## src/rtl/mdu_iter.sv

```systemverilog
// Iterative multiply/divide unit owning the HI/LO registers (shift-add multiply, restoring divide).
// Define MDU_DIV_EN to build the divider; without it DIV/DIVU are reported as illegal ops.
module mdu_iter #(
  parameter int WIDTH    = 32,
  parameter int MUL_STEP = 1
) (
  input  logic             clk,
  input  logic             rst,
  input  logic             start,
  input  logic [2:0]       op,
  input  logic [WIDTH-1:0] opr1,
  input  logic [WIDTH-1:0] opr2,
  input  logic             abort,
  output logic             busy,
  output logic             done,
  output logic [WIDTH-1:0] hi,
  output logic [WIDTH-1:0] lo,
  output logic             illegal_op
);

  localparam int W2 = 2 * WIDTH;
  localparam int CW = $clog2(WIDTH);
  localparam int SW = WIDTH + MUL_STEP;
  localparam logic [CW-1:0] MUL_LAST = CW'(WIDTH / MUL_STEP - 1);
`ifdef MDU_DIV_EN
  localparam logic [CW-1:0] DIV_LAST = CW'(WIDTH - 1);
`endif

  localparam logic [2:0] OP_MULT  = 3'd0;
  localparam logic [2:0] OP_MULTU = 3'd1;
  localparam logic [2:0] OP_DIV   = 3'd2;
  localparam logic [2:0] OP_DIVU  = 3'd3;
  localparam logic [2:0] OP_MTHI  = 3'd4;
  localparam logic [2:0] OP_MTLO  = 3'd5;

  typedef enum logic [1:0] {
    S_IDLE = 2'd0,
    S_MUL  = 2'd1,
`ifdef MDU_DIV_EN
    S_DIV  = 2'd2,
`endif
    S_FIX  = 2'd3
  } state_t;

  state_t            state_q, state_d;
  logic [CW-1:0]     cnt_q, cnt_d;
  logic [W2-1:0]     acc_q, acc_d;
  logic [WIDTH-1:0]  mag_q, mag_d;
  logic              qneg_q, qneg_d;
  logic [WIDTH-1:0]  hi_q, hi_d;
  logic [WIDTH-1:0]  lo_q, lo_d;
  logic              done_q, done_d;
  logic              ill_q, ill_d;
`ifdef MDU_DIV_EN
  logic              rneg_q, rneg_d;
  logic              divz_q, divz_d;
  logic              is_div_q, is_div_d;
`endif

  // Request decode and operand magnitudes
  logic             req;
  logic             is_mul, is_div, illegal;
  logic             sgn, a_neg, b_neg;
  logic [WIDTH-1:0] a_mag, b_mag;

  always_comb begin
    req    = (state_q == S_IDLE) && start && !abort;
    is_mul = (op == OP_MULT) || (op == OP_MULTU);
    is_div = (op == OP_DIV) || (op == OP_DIVU);
`ifdef MDU_DIV_EN
    illegal = (op[2:1] == 2'b11);
`else
    illegal = (op[2:1] == 2'b11) || is_div;
`endif
    sgn   = (op == OP_MULT) || (op == OP_DIV);
    a_neg = sgn && opr1[WIDTH-1];
    b_neg = sgn && opr2[WIDTH-1];
    a_mag = a_neg ? -opr1 : opr1;
    b_mag = b_neg ? -opr2 : opr2;
  end

  // Multiply step: add mag_q * (low MUL_STEP bits) to the upper half, then shift right
  logic [MUL_STEP-1:0] mul_bits;
  logic [SW-1:0]       mul_pp;
  logic [SW-1:0]       mul_sum;
  logic [W2-1:0]       mul_next;

  always_comb begin
    mul_bits = acc_q[MUL_STEP-1:0];
    mul_pp   = '0;
    for (int i = 0; i < MUL_STEP; i++) begin
      if (mul_bits[i]) mul_pp = mul_pp + ({{MUL_STEP{1'b0}}, mag_q} << i);
    end
    mul_sum = {{MUL_STEP{1'b0}}, acc_q[W2-1:WIDTH]} + mul_pp;
  end

  generate
    if (MUL_STEP < WIDTH) begin : g_mul_shift
      assign mul_next = {mul_sum, acc_q[WIDTH-1:MUL_STEP]};
    end else begin : g_mul_full
      assign mul_next = mul_sum;
    end
  endgenerate

`ifdef MDU_DIV_EN
  // Restoring divide: acc = {remainder, dividend bits shifting into quotient}
  logic [WIDTH:0]   div_shift;
  logic [WIDTH:0]   div_diff;
  logic             div_ge;
  logic [W2-1:0]    div_next;

  always_comb begin
    div_shift = {acc_q[W2-1:WIDTH], acc_q[WIDTH-1]};
    div_diff  = div_shift - {1'b0, mag_q};
    div_ge    = (div_shift >= {1'b0, mag_q});
    div_next  = {(div_ge ? div_diff[WIDTH-1:0] : div_shift[WIDTH-1:0]),
                 acc_q[WIDTH-2:0], div_ge};
  end
`endif

  // FSM: state register
  always_ff @(posedge clk or posedge rst) begin
    if (rst) state_q <= S_IDLE;
    else     state_q <= state_d;
  end

  // FSM: next state
  always_comb begin
    state_d = state_q;
    case (state_q)
      S_IDLE: begin
        if (req && !illegal && is_mul) state_d = S_MUL;
`ifdef MDU_DIV_EN
        else if (req && is_div)        state_d = S_DIV;
`endif
      end
      S_MUL: begin
        if (abort)              state_d = S_IDLE;
        else if (cnt_q == '0)   state_d = S_FIX;
      end
`ifdef MDU_DIV_EN
      S_DIV: begin
        if (abort)              state_d = S_IDLE;
        else if (cnt_q == '0)   state_d = S_FIX;
      end
`endif
      S_FIX:   state_d = S_IDLE;
      default: state_d = S_IDLE;
    endcase
  end

  // FSM: outputs
  always_comb begin
    busy = (state_q != S_IDLE);
  end

  // Datapath and architectural register next state
  always_comb begin
    cnt_d  = cnt_q;
    acc_d  = acc_q;
    mag_d  = mag_q;
    qneg_d = qneg_q;
    hi_d   = hi_q;
    lo_d   = lo_q;
    done_d = 1'b0;
    ill_d  = 1'b0;
`ifdef MDU_DIV_EN
    rneg_d   = rneg_q;
    divz_d   = divz_q;
    is_div_d = is_div_q;
`endif
    case (state_q)
      S_IDLE: begin
        if (req) begin
          if (illegal) begin
            ill_d = 1'b1;
          end else if (op == OP_MTHI) begin
            hi_d   = opr1;
            done_d = 1'b1;
          end else if (op == OP_MTLO) begin
            lo_d   = opr1;
            done_d = 1'b1;
          end else if (is_mul) begin
            acc_d  = {{WIDTH{1'b0}}, b_mag};
            mag_d  = a_mag;
            qneg_d = a_neg ^ b_neg;
            cnt_d  = MUL_LAST;
`ifdef MDU_DIV_EN
            is_div_d = 1'b0;
          end else begin
            acc_d    = {{WIDTH{1'b0}}, a_mag};
            mag_d    = b_mag;
            qneg_d   = a_neg ^ b_neg;
            rneg_d   = a_neg;
            divz_d   = (opr2 == '0);
            cnt_d    = DIV_LAST;
            is_div_d = 1'b1;
`endif
          end
        end
      end
      S_MUL: begin
        acc_d = mul_next;
        cnt_d = cnt_q - 1'b1;
      end
`ifdef MDU_DIV_EN
      S_DIV: begin
        acc_d = div_next;
        cnt_d = cnt_q - 1'b1;
      end
`endif
      S_FIX: begin
        if (!abort) begin
          done_d = 1'b1;
`ifdef MDU_DIV_EN
          if (is_div_q) begin
            // Divide-by-zero keeps lo all ones; the remainder path already yields the raw dividend
            lo_d = divz_q ? '1 : (qneg_q ? -acc_q[WIDTH-1:0] : acc_q[WIDTH-1:0]);
            hi_d = rneg_q ? -acc_q[W2-1:WIDTH] : acc_q[W2-1:WIDTH];
          end else
`endif
          begin
            {hi_d, lo_d} = qneg_q ? -acc_q : acc_q;
          end
        end
      end
      default: ;
    endcase
  end

  always_ff @(posedge clk or posedge rst) begin
    if (rst) begin
      cnt_q  <= '0;
      acc_q  <= '0;
      mag_q  <= '0;
      qneg_q <= 1'b0;
      hi_q   <= '0;
      lo_q   <= '0;
      done_q <= 1'b0;
      ill_q  <= 1'b0;
`ifdef MDU_DIV_EN
      rneg_q   <= 1'b0;
      divz_q   <= 1'b0;
      is_div_q <= 1'b0;
`endif
    end else begin
      cnt_q  <= cnt_d;
      acc_q  <= acc_d;
      mag_q  <= mag_d;
      qneg_q <= qneg_d;
      hi_q   <= hi_d;
      lo_q   <= lo_d;
      done_q <= done_d;
      ill_q  <= ill_d;
`ifdef MDU_DIV_EN
      rneg_q   <= rneg_d;
      divz_q   <= divz_d;
      is_div_q <= is_div_d;
`endif
    end
  end

  assign done       = done_q;
  assign hi         = hi_q;
  assign lo         = lo_q;
  assign illegal_op = ill_q;

endmodule

```

## config.mk

```make
export PLATFORM = ihp-sg13g2
export DESIGN_NAME = mdu_iter
export DESIGN_NICKNAME = d
export VERILOG_FILES = /design/src/rtl/mdu_iter.sv
export SDC_FILE = /design/constraint.sdc
export NUM_CORES = 1
export LEC_CHECK = 0
export BUFFER_PORTS_ARGS = -buffer_cell sg13g2_buf_2
export CORE_UTILIZATION = 35
export DETAILED_ROUTE_END_ITERATION = 10
export PLACE_DENSITY = 0.55
export SYNTH_ARGS = -nofsm -noshare
export SYNTH_HDL_FRONTEND = slang
export SYNTH_SLANG_ARGS = --single-unit
```

## constraint.sdc

```tcl
create_clock -name clk -period 4.35 [get_ports clk]
set_clock_uncertainty 0.2 [all_clocks]
set_input_delay 0 -clock clk [delete_from_list [all_inputs] [get_ports clk]]
set_output_delay 0 -clock clk [all_outputs]
set_load 0.005 [all_outputs]
```

Word level (Yosys, flattened, before mapping):

Index checks and enable logic that the tools add are counted.

* input port bits: 71
* output and inout port bits: 67
* logic and storage cells: 99
* register bits: 170

* reduce and logical (&&, ||, !) cells: 23
* bitwise logic cells: 4
* add/sub/neg operators: 5
* equal/unequal tests: 18
* multiplexer cells: 40

Operators with widths (number)
* 2-to-1 mux 32 bit: 12
* 2-to-1 mux 64 bit: 6
* case mux 32 bit (2 select lines): 2
* case mux 64 bit (2 select lines): 1
* negator 32 bit: 2
* negator 64 bit: 1
* adder 32 x 33 -> 33 bit: 1
* 2-to-1 mux 5 bit: 5
* AND reduction 6 bit: 3
* inequality test 2 bit (second input constant): 6
* case mux 5 bit (2 select lines): 1
* 2-to-1 mux 1 bit: 8
* == test 3 x 2 -> 1 bit (second input constant): 2
* == test 3 bit (second input constant): 2
* logical AND 1 bit: 6
* 2-to-1 mux 2 bit: 3
* inequality test 2 x 1 -> 1 bit (second input constant): 3
* nonzero test 2 bit: 3
* zero test 5 bit: 1
* AND reduction 5 bit: 1
* subtractor 5 x 1 -> 5 bit (second input constant): 1
* == test 2 bit (second input constant): 2
* logical OR 1 bit: 4
* case mux 2 bit (2 select lines): 1
* 10 further kinds: 13

Longest topological paths before layout:

Gate-level depths: netlist of the first run.

* depth in word-level cells: 10
* depth in mapped cells: 17
* gate-level depth less buffers: 13

Worst setup path before layout of the first run:

OpenSTA, ideal clock, no wires.

* path kind: register -> register
* start: register acc_q[0]
* end: register hi_q[31], in the netlist hi[31]
* arrival time: 2290 ps
* buffers on the path: 4
* cell stages (with the launch flop): 18
* setup time: 118 ps
* period minus slack after synthesis: 2608 ps
* required time: 4032 ps
* path slack: 1742 ps
* cells stage by stage: dfrbpq_1 buf_8 or4_1 buf_2 or3_1 buf_4 or4_1 or4_1 nor4_2 nand3b_1 or4_1 buf_4 nor3_2 nor2b_2 a21oi_2 xnor2_1 a21oi_1 mux2_1

* word-level cells in the longest chain between the ends: 4

RTL lines
* start: declaration: RTL line 47 `logic [W2-1:0] acc_q, acc_d;`
* start signal: assignment: RTL line 234 `acc_q <= '0;`
* start signal: assignment: RTL line 248 `acc_q <= acc_d;`
* negator 64 bit: RTL line 223 `{hi_d, lo_d} = qneg_q ? -acc_q : acc_q;`
* 2-to-1 mux 64 bit: RTL line 223
* 2-to-1 mux 32 bit: RTL line 213 `if (!abort) begin`
* case mux 32 bit (2 select lines): RTL line 172 `case (state_q)`
* end signal: assignment: RTL line 251 `hi_q <= hi_d;`
* end: declaration: RTL line 50 `logic [WIDTH-1:0] hi_q, hi_d;`

Every way passes these cells. The select of a mux whose other input is x is not followed.
A chain may end at the register's enable or synchronous reset.

Final worst setup path of the first run:

* start: input opr1[2]
* end: register mag_q[31]

* word-level cells in the longest chain between the ends: 2

RTL lines
* start: declaration: RTL line 11 `input logic [WIDTH-1:0] opr1,`
* negator 32 bit: RTL line 78 `a_mag = a_neg ? -opr1 : opr1;`
* 2-to-1 mux 32 bit: RTL line 78
* end signal: assignment: RTL line 249 `mag_q <= mag_d;`
* end: declaration: RTL line 48 `logic [WIDTH-1:0] mag_q, mag_d;`

Every way passes these cells.

==> flow_metrics.tcl, run 1 <==
set metrics [dict create \
    synth_seq_cells 170 \
    timing.hold.worst.class "in2reg" \
    die_y_um 284 \
    relSlewSlack_pct 82.6 \
    grt_first_pass_wirelength_um 87600 \
    total_standard_cell_area_after_synthesis_um2 21800 \
    reg2reg_setup_slack_ns 1.12 \
    rr_endpoint "hi[9]" \
    route.top_layer_used "Metal5" \
    floorplan.core_area_um2 61200 \
    num_vias 11955 \
    synth_largest_area_cell "sg13g2_dfrbpq_1" \
    num_rows 65 \
    first_iter_violations 652 \
    mappedNetlistNets 1633 \
    layout-area-overhead-vs-synth_pct 21.3 \
    layout_min_cycle_time_ns 3.25 \
    cts_max_level 5 \
    power_mw 6.21 \
    cts_max_path_buffers 3 \
    cell_internal_power_mw 4.51 \
    critical-path-slowest-cell "sg13g2_dlygate4sd3_1" \
    grt_antenna_before_repair 0 \
    rsz0062_at_grt "no" \
    drv_fanout 1 \
    outcome "finished, violations left" \
    end_kind "flop" \
    path_max_fanout 5 \
    numCtsBuffers 49 \
    grt.total_usage_pct 9.43 \
    worstSkewPairLatency_ns 0.38 \
    metal4WireLength_um 2370 \
    failed_checks "max-fanout violations" \
    layout_common_cells "209 x sg13g2_nand2_1, 202 x sg13g2_o21ai_1, 170 x sg13g2_dfrbpq_1" \
    worst_slew_pin_slew_ns 0.435 \
    fillCellCount 3800 \
    worstSetupPathType "in2reg" \
    power_density_nw_per_um2 235 \
    area.sequential_um2 8330 \
    synthesis.instances 1562 \
    min_from "opr1[0]" \
    synth_cell_type_count 33 \
    worstPathBufferInverterCount 3 \
    multi_input_comb_area_um2 12100 \
    drt-total-wl_um 58200 \
    synth_top_flop_cell "sg13g2_dfrbpq_1" \
    floorplan.die_area_um2 80900 \
    layout_commonest_cell "sg13g2_nand2_1" \
    routabilityCongestion 0.516 \
    setup-tns-final_ns 0 \
    setup.worst_path.start_class "input pin" \
    share_seq_of_total_power_pct 49.0 \
    final-hold-violation-count 0 \
    final_nets 1931 \
    drive_above_1_share_pct 10.6 \
    synth_top_cell_area_share_pct 38.3 \
    tritoncts_clock_tree "done" \
    power_switching_share_pct 27.3 \
    ir_drop_uv 3600 \
    top_level_ports 138 \
    drtPass1Iterations 5 \
    first_global_vias 12242 \
    drt-wirelength-per-cell_um 31.1 \
    fmaxAchievable_ghz 0.308 \
    crit_top_cell "sg13g2_nor4_2" \
    timing.critical_path.cells "dlygate4sd3_1 > buf_2 > or3_1 > or4_1 > or4_1 > nor4_2 > nand2b_1 > or3_1 > nor4_2 > nand3b_1 > nor4_2 > nand2b_1 > o21ai_1 > nand3_1 > dlygate4sd3_1 > o21ai_1" \
    power.net_switching_mw 1.69 \
    tapcell.inserted 0 \
    cp_top_family "simple AND/OR/NAND/NOR gates" \
    worstHoldEndpoint "mag_q[0]" \
    starting_density_of_the_core_pct 35.6 \
    cts_num_sinks 170 \
    finalCritPeriodShare_pct 74.6 \
    cell_types_with_the_largest_area_share_after_synthesis "sg13g2_dfrbpq_1 38%, sg13g2_o21ai_1 8.4%, sg13g2_nand2_1 7.0%, sg13g2_xnor2_1 6.3%, sg13g2_a21oi_1 6.0%" \
    worst_hold_path.num_cells 3 \
    reg2reg_from "acc_q[8]" \
    grt_start_max_net_pins 17 \
    drv_slew 0 \
    ys.warnings.count 1 \
    drv.max_cap_violation_count 0 \
    drt-metal2-wl_um 29200 \
    slowest_stage_delay_on_critical_path_ns 0.40 \
    timing.critical_path.arrival_ns 3.30 \
    power.share.clock_pct 26.7 \
    place_hpwl_um 46000 \
    synth_sequential_area_ratio_pct 38.3 \
    wl_metal3_um 26600 \
    ctsRootBufferMaster "sg13g2_buf_8" \
    port_buffers 137 \
    finalSetupViolations 0 \
    antenna_violating_nets_post_route 0 \
    cp.required_ns 4.40 \
    share_comb_of_total_power_pct 24.2 \
    antenna_cells 0 \
    drc_markers 0 \
    post_drt_via_cell_ratio 6.40 \
    grt_overflow 0 \
    p_leak_nw 2330 \
    cts_setup_buffers 0 \
    r2r_cells 13 \
    fp.dieW_um 284 \
    cts.reportedPaths.clkPinSlew_ns 0.03 \
    avgSynthCellArea_um2 13.9 \
]
## through the flow
| stage | hold slack (ns) | worst slack [ns] | cell area [um2] | cells | util (%) |
|---|---|---|---|---|---|
| final | 0.0497 | 1.10 | 26400 | 1868 | 43.2 |
| after global routing | 0.0396 | 0.841 | 26400 | 1868 | 43.2 |
| after CTS | 0.0175 | 1.16 | 26400 | 1868 | 43.2 |
| after detailed placement | -0.0239 | 1.21 | 22900 | 1689 | 37.4 |
| after global placement | -0.0292 | 1.28 | 22900 | 1689 | 37.4 |
| after floorplan | -0.118 | 1.05 | 21800 | 1562 | - |
## cell type report
cell class                 instances  area share [%]
inverter                          44           0.907
clock inverter                    10           0.206
multi-input combinational       1195            45.6
timing repair buffer             400            16.1
sequential                       170            31.5
clock buffer                      49            5.69
## worst max-delay path by stage
stage | start | endpoint | depth (start not counted)
floorplan | rst | acc_q[0] | 1
detailed placement | acc_q[10] | hi[9] | 13
finish | opr1[2] | mag_q[31] | 16
global placement | acc_q[0] | acc_q[63] | 17
CTS | acc_q[8] | hi[9] | 13
global route | opr2[0] | acc_q[30] | 16
## tightest hold or removal path, delay by kind of cell
family | cells | cell delay [ns]
buffers and inverters | 2 | 0.47
multiplexers | 1 | 0.10
## sequential cells by signal, indices dropped and copies added (netlist names)
signal and cells:
cnt_q 5, done 1, acc_q 64, illegal_op 1, qneg_q 1, hi 32
state_q 2, lo 32, mag_q 32
## cells in the mapped netlist (25+ instances only)
cell type        number
sg13g2_nor2_1       148
sg13g2_nand2_1      209
sg13g2_o21ai_1      202
sg13g2_nor3_1        42
sg13g2_buf_1        143
sg13g2_mux2_1        28
sg13g2_a22oi_1       25
sg13g2_inv_1         44
sg13g2_a221oi_1      29
sg13g2_xnor2_1       94
sg13g2_a21oi_1      145
sg13g2_xor2_1        87
sg13g2_dfrbpq_1     170
sg13g2_a21o_1        25
## metal layers
| layer | GRT usage [%] | vias up |
|---|---|---|
| Metal1 | - | 6007 |
| Metal2 | 22.4 | 5641 |
| Metal3 | 15.7 | 303 |
| Metal4 | 0.201 | 4 |
| Metal5 | 0 | - |
## power groups by stage
stage          combinational [mW]  sequential (mW)  clock (mW)
2_1_floorplan                1.08             2.88           0
6_report                     1.50             3.04        1.66
3_3_place_gp                 1.41             3.05           0
5_1_grt                      1.67             3.09        1.74
4_1_cts                      1.50             3.04        1.67
3_5_place_dp                 1.42             3.05           0
## kinds of logic after synthesis
logic type             count (synthesis)  share of synthesized area, %
flip-flops                           170                          38.3
multiplexers                          28                          2.33
buffers and inverters                197                          6.40
AND/OR/NAND/NOR                      559                          21.8
AO/OA/AOI/OAI                        427                          19.2
XOR/XNOR                             181                          12.1
## repair_timing
| item | in CTS | in global routing |
|---|---|---|
| endpoints found under the hold margin | 153 | 0 |
| hold buffers | 120 | 0 |
| gates resized for setup | 0 | 0 |
Power figures use the tool's default switching activity.
==> run 2, diff against run 1 <==
==> constraint.sdc (replaced) <==
create_clock -name clk -period 3.15 [get_ports clk]
set_clock_uncertainty 0.2 [all_clocks]
set_input_delay 0 -clock clk [delete_from_list [all_inputs] [get_ports clk]]
set_output_delay 0 -clock clk [all_outputs]
set_load 0.005 [all_outputs]
==> run 2 against run 1 <==
The run still ends with max-fanout violations unresolved. Sequential share of layout area decreased by 0.31 points. Utilization rose by 0.43 points. First-iteration DRC count rose by 9.5%. Clock power grew 37%. Largest power group unchanged.
==> flow_metrics.tcl, run 2 (synthesis gave the netlist of run 1 again) <==
set metrics [dict create \
    floorplan.core_area_um2 61200 \
    floorplan.die_area_um2 80900 \
    worst_slew_pin_slew_ns 0.642 \
    crit_top_cell "sg13g2_nor4_2" \
    worstSetupPathType "in2reg" \
    cts.reportedPaths.clkPinSlew_ns 0.03 \
    place_hpwl_um 47200 \
    layout_commonest_cell "sg13g2_nand2_1" \
    end_kind "flop" \
    slowest_stage_delay_on_critical_path_ns 0.40 \
    fp.dieW_um 284 \
    grt_start_max_net_pins 17 \
    relSlewSlack_pct 74.4 \
    first_iter_violations 714 \
    cp.required_ns 3.23 \
    worst_hold_path.num_cells 3 \
    first_global_vias 11995 \
    reg2reg_from "acc_q[0]" \
    top_register "acc_q" \
    die_y_um 284 \
    critical-path-slowest-cell "sg13g2_dlygate4sd3_1" \
    power_mw 8.61 \
    fin_area_um2 26700 \
    failed_checks "max-fanout violations" \
    tapcell.inserted 0 \
    final_critical_path_setup_slack_ns 0.0949 \
    timing.hold.worst.class "in2reg" \
    largest_register_ffs 64 \
    drc_markers 0 \
    layout_min_cycle_time_ns 3.06 \
    starting_density_of_the_core_pct 35.6 \
    drv_fanout 1 \
    power_density_nw_per_um2 323 \
    final-hold-violation-count 0 \
    grt_antenna_before_repair 0 \
    drv_slew 0 \
    grt.total_usage_pct 9.64 \
    cts_max_level 5 \
    antenna_cells 0 \
    fmaxAchievable_ghz 0.327 \
    finalCritPeriodShare_pct 97.0 \
    finalSetupViolations 0 \
    final.hold.worst_slack_ns 0.0433 \
    setup.worst_path.start_class "input pin" \
    reg2reg_setup_slack_ns 0.22 \
    cts_repair_resize_count 0 \
    drt-wirelength-per-cell_um 31.6 \
    placed_cell_area_um2 23000 \
    setup-tns-final_ns 0 \
    finalNonFillerCells 1893 \
    timing.critical_path.arrival_ns 3.13 \
    timing.critical_path.cells "dlygate4sd3_1 > buf_2 > or3_1 > or4_1 > or4_1 > nor4_2 > nand2b_1 > or3_1 > nor4_2 > nand3b_1 > nor4_2 > nand2b_1 > dlygate4sd3_1 > and2_1 > xnor2_1 > a21oi_1" \
    tritoncts_clock_tree "done" \
    drv.max_cap_violation_count 0 \
    final_nets 1956 \
    num_vias 12120 \
    outcome "finished, violations left" \
    rsz0062_at_grt "no" \
    dp.cells 1702 \
    layout-area-overhead-vs-synth_pct 22.6 \
    cts_num_sinks 170 \
    p_leak_nw 2320 \
    fin_util_pct 43.6 \
    layout_common_cells "209 x sg13g2_nand2_1, 202 x sg13g2_o21ai_1, 170 x sg13g2_dfrbpq_1" \
    antenna_violating_nets_post_route 0 \
    port_buffers 137 \
    ctsRootBufferMaster "sg13g2_buf_8" \
    worstHoldEndpoint "mag_q[0]" \
    grt_first_pass_wirelength_um 89100 \
    routabilityCongestion 0.514 \
    min_from "opr1[0]" \
    r2r_cells 16 \
    post_drt_via_cell_ratio 6.40 \
    numCtsBuffers 49 \
    cts_max_path_buffers 3 \
    drtPass1Iterations 5 \
    drive_above_1_share_pct 11.0 \
    rr_endpoint "acc_q[63]" \
    pre_cts_slack_ns 0.255 \
    grt_overflow 0 \
    drt-total-wl_um 59900 \
    top_level_ports 138 \
    worstSkewPairLatency_ns 0.40 \
    fillCellCount 3774 \
    ir_drop_uv 15000 \
    path_max_fanout 5 \
    num_rows 65 \
]
## run 2: worst max-delay path: cells and delay by family
kind                      cells  cell delay [ns]
xor gates and xnor gates      1             0.09
buffers and inverters         3             0.87
AOI/OAI and AO/OA             1             0.08
and+or+nand+nor              11             2.09
## run 2: how the worst max path moves through the flow
stage / startpoint / endpoint / slack, ns / depth (start not counted)
floorplan: acc_q[0] / hi[31] / 0.54 / 17
global placement: acc_q[0] / acc_q[63] / 0.33 / 15
detailed placement: acc_q[0] / acc_q[63] / 0.25 / 16
CTS: opr2[2] / acc_q[30] / 0.03 / 16
global route: opr1[2] / mag_q[30] / 0.02 / 16
finish: opr1[2] / mag_q[30] / 0.09 / 16
## run 2: cell type report
| cell class | count | area, um2 | area share, % |
|---|---|---|---|
| flip-flops and latches | 170 | 8330 | 31.2 |
| multi-input cells | 1195 | 12100 | 45.2 |
| clock inverters | 10 | 54.4 | 0.204 |
| inverters | 44 | 241 | 0.904 |
| repair buffers | 425 | 4500 | 16.9 |
| clock buffers | 49 | 1500 | 5.64 |
## run 2: per-layer routing
layer	GRT usage (%)	vias up	wire length, um
Metal5	0	-	36
Metal2	23.3	5733	30700
Metal4	0.164	2	2150
Metal1	-	6059	-
Metal3	15.8	326	27000
## run 2: timing repair
| item | 4_1_cts | 5_1_grt |
|---|---|---|
| setup buffers | 0 | 6 |
| hold endpoints to repair | 159 | 6 |
| hold buffers | 120 | 6 |
| endpoints found under the setup margin | 0 | 4 |
## run 2: power breakdown
part	internal, mW	total (mW)	switching (mW)
clock	1.52	2.28	0.762
sequential	3.75	4.21	0.464
combinational	0.977	2.11	1.14
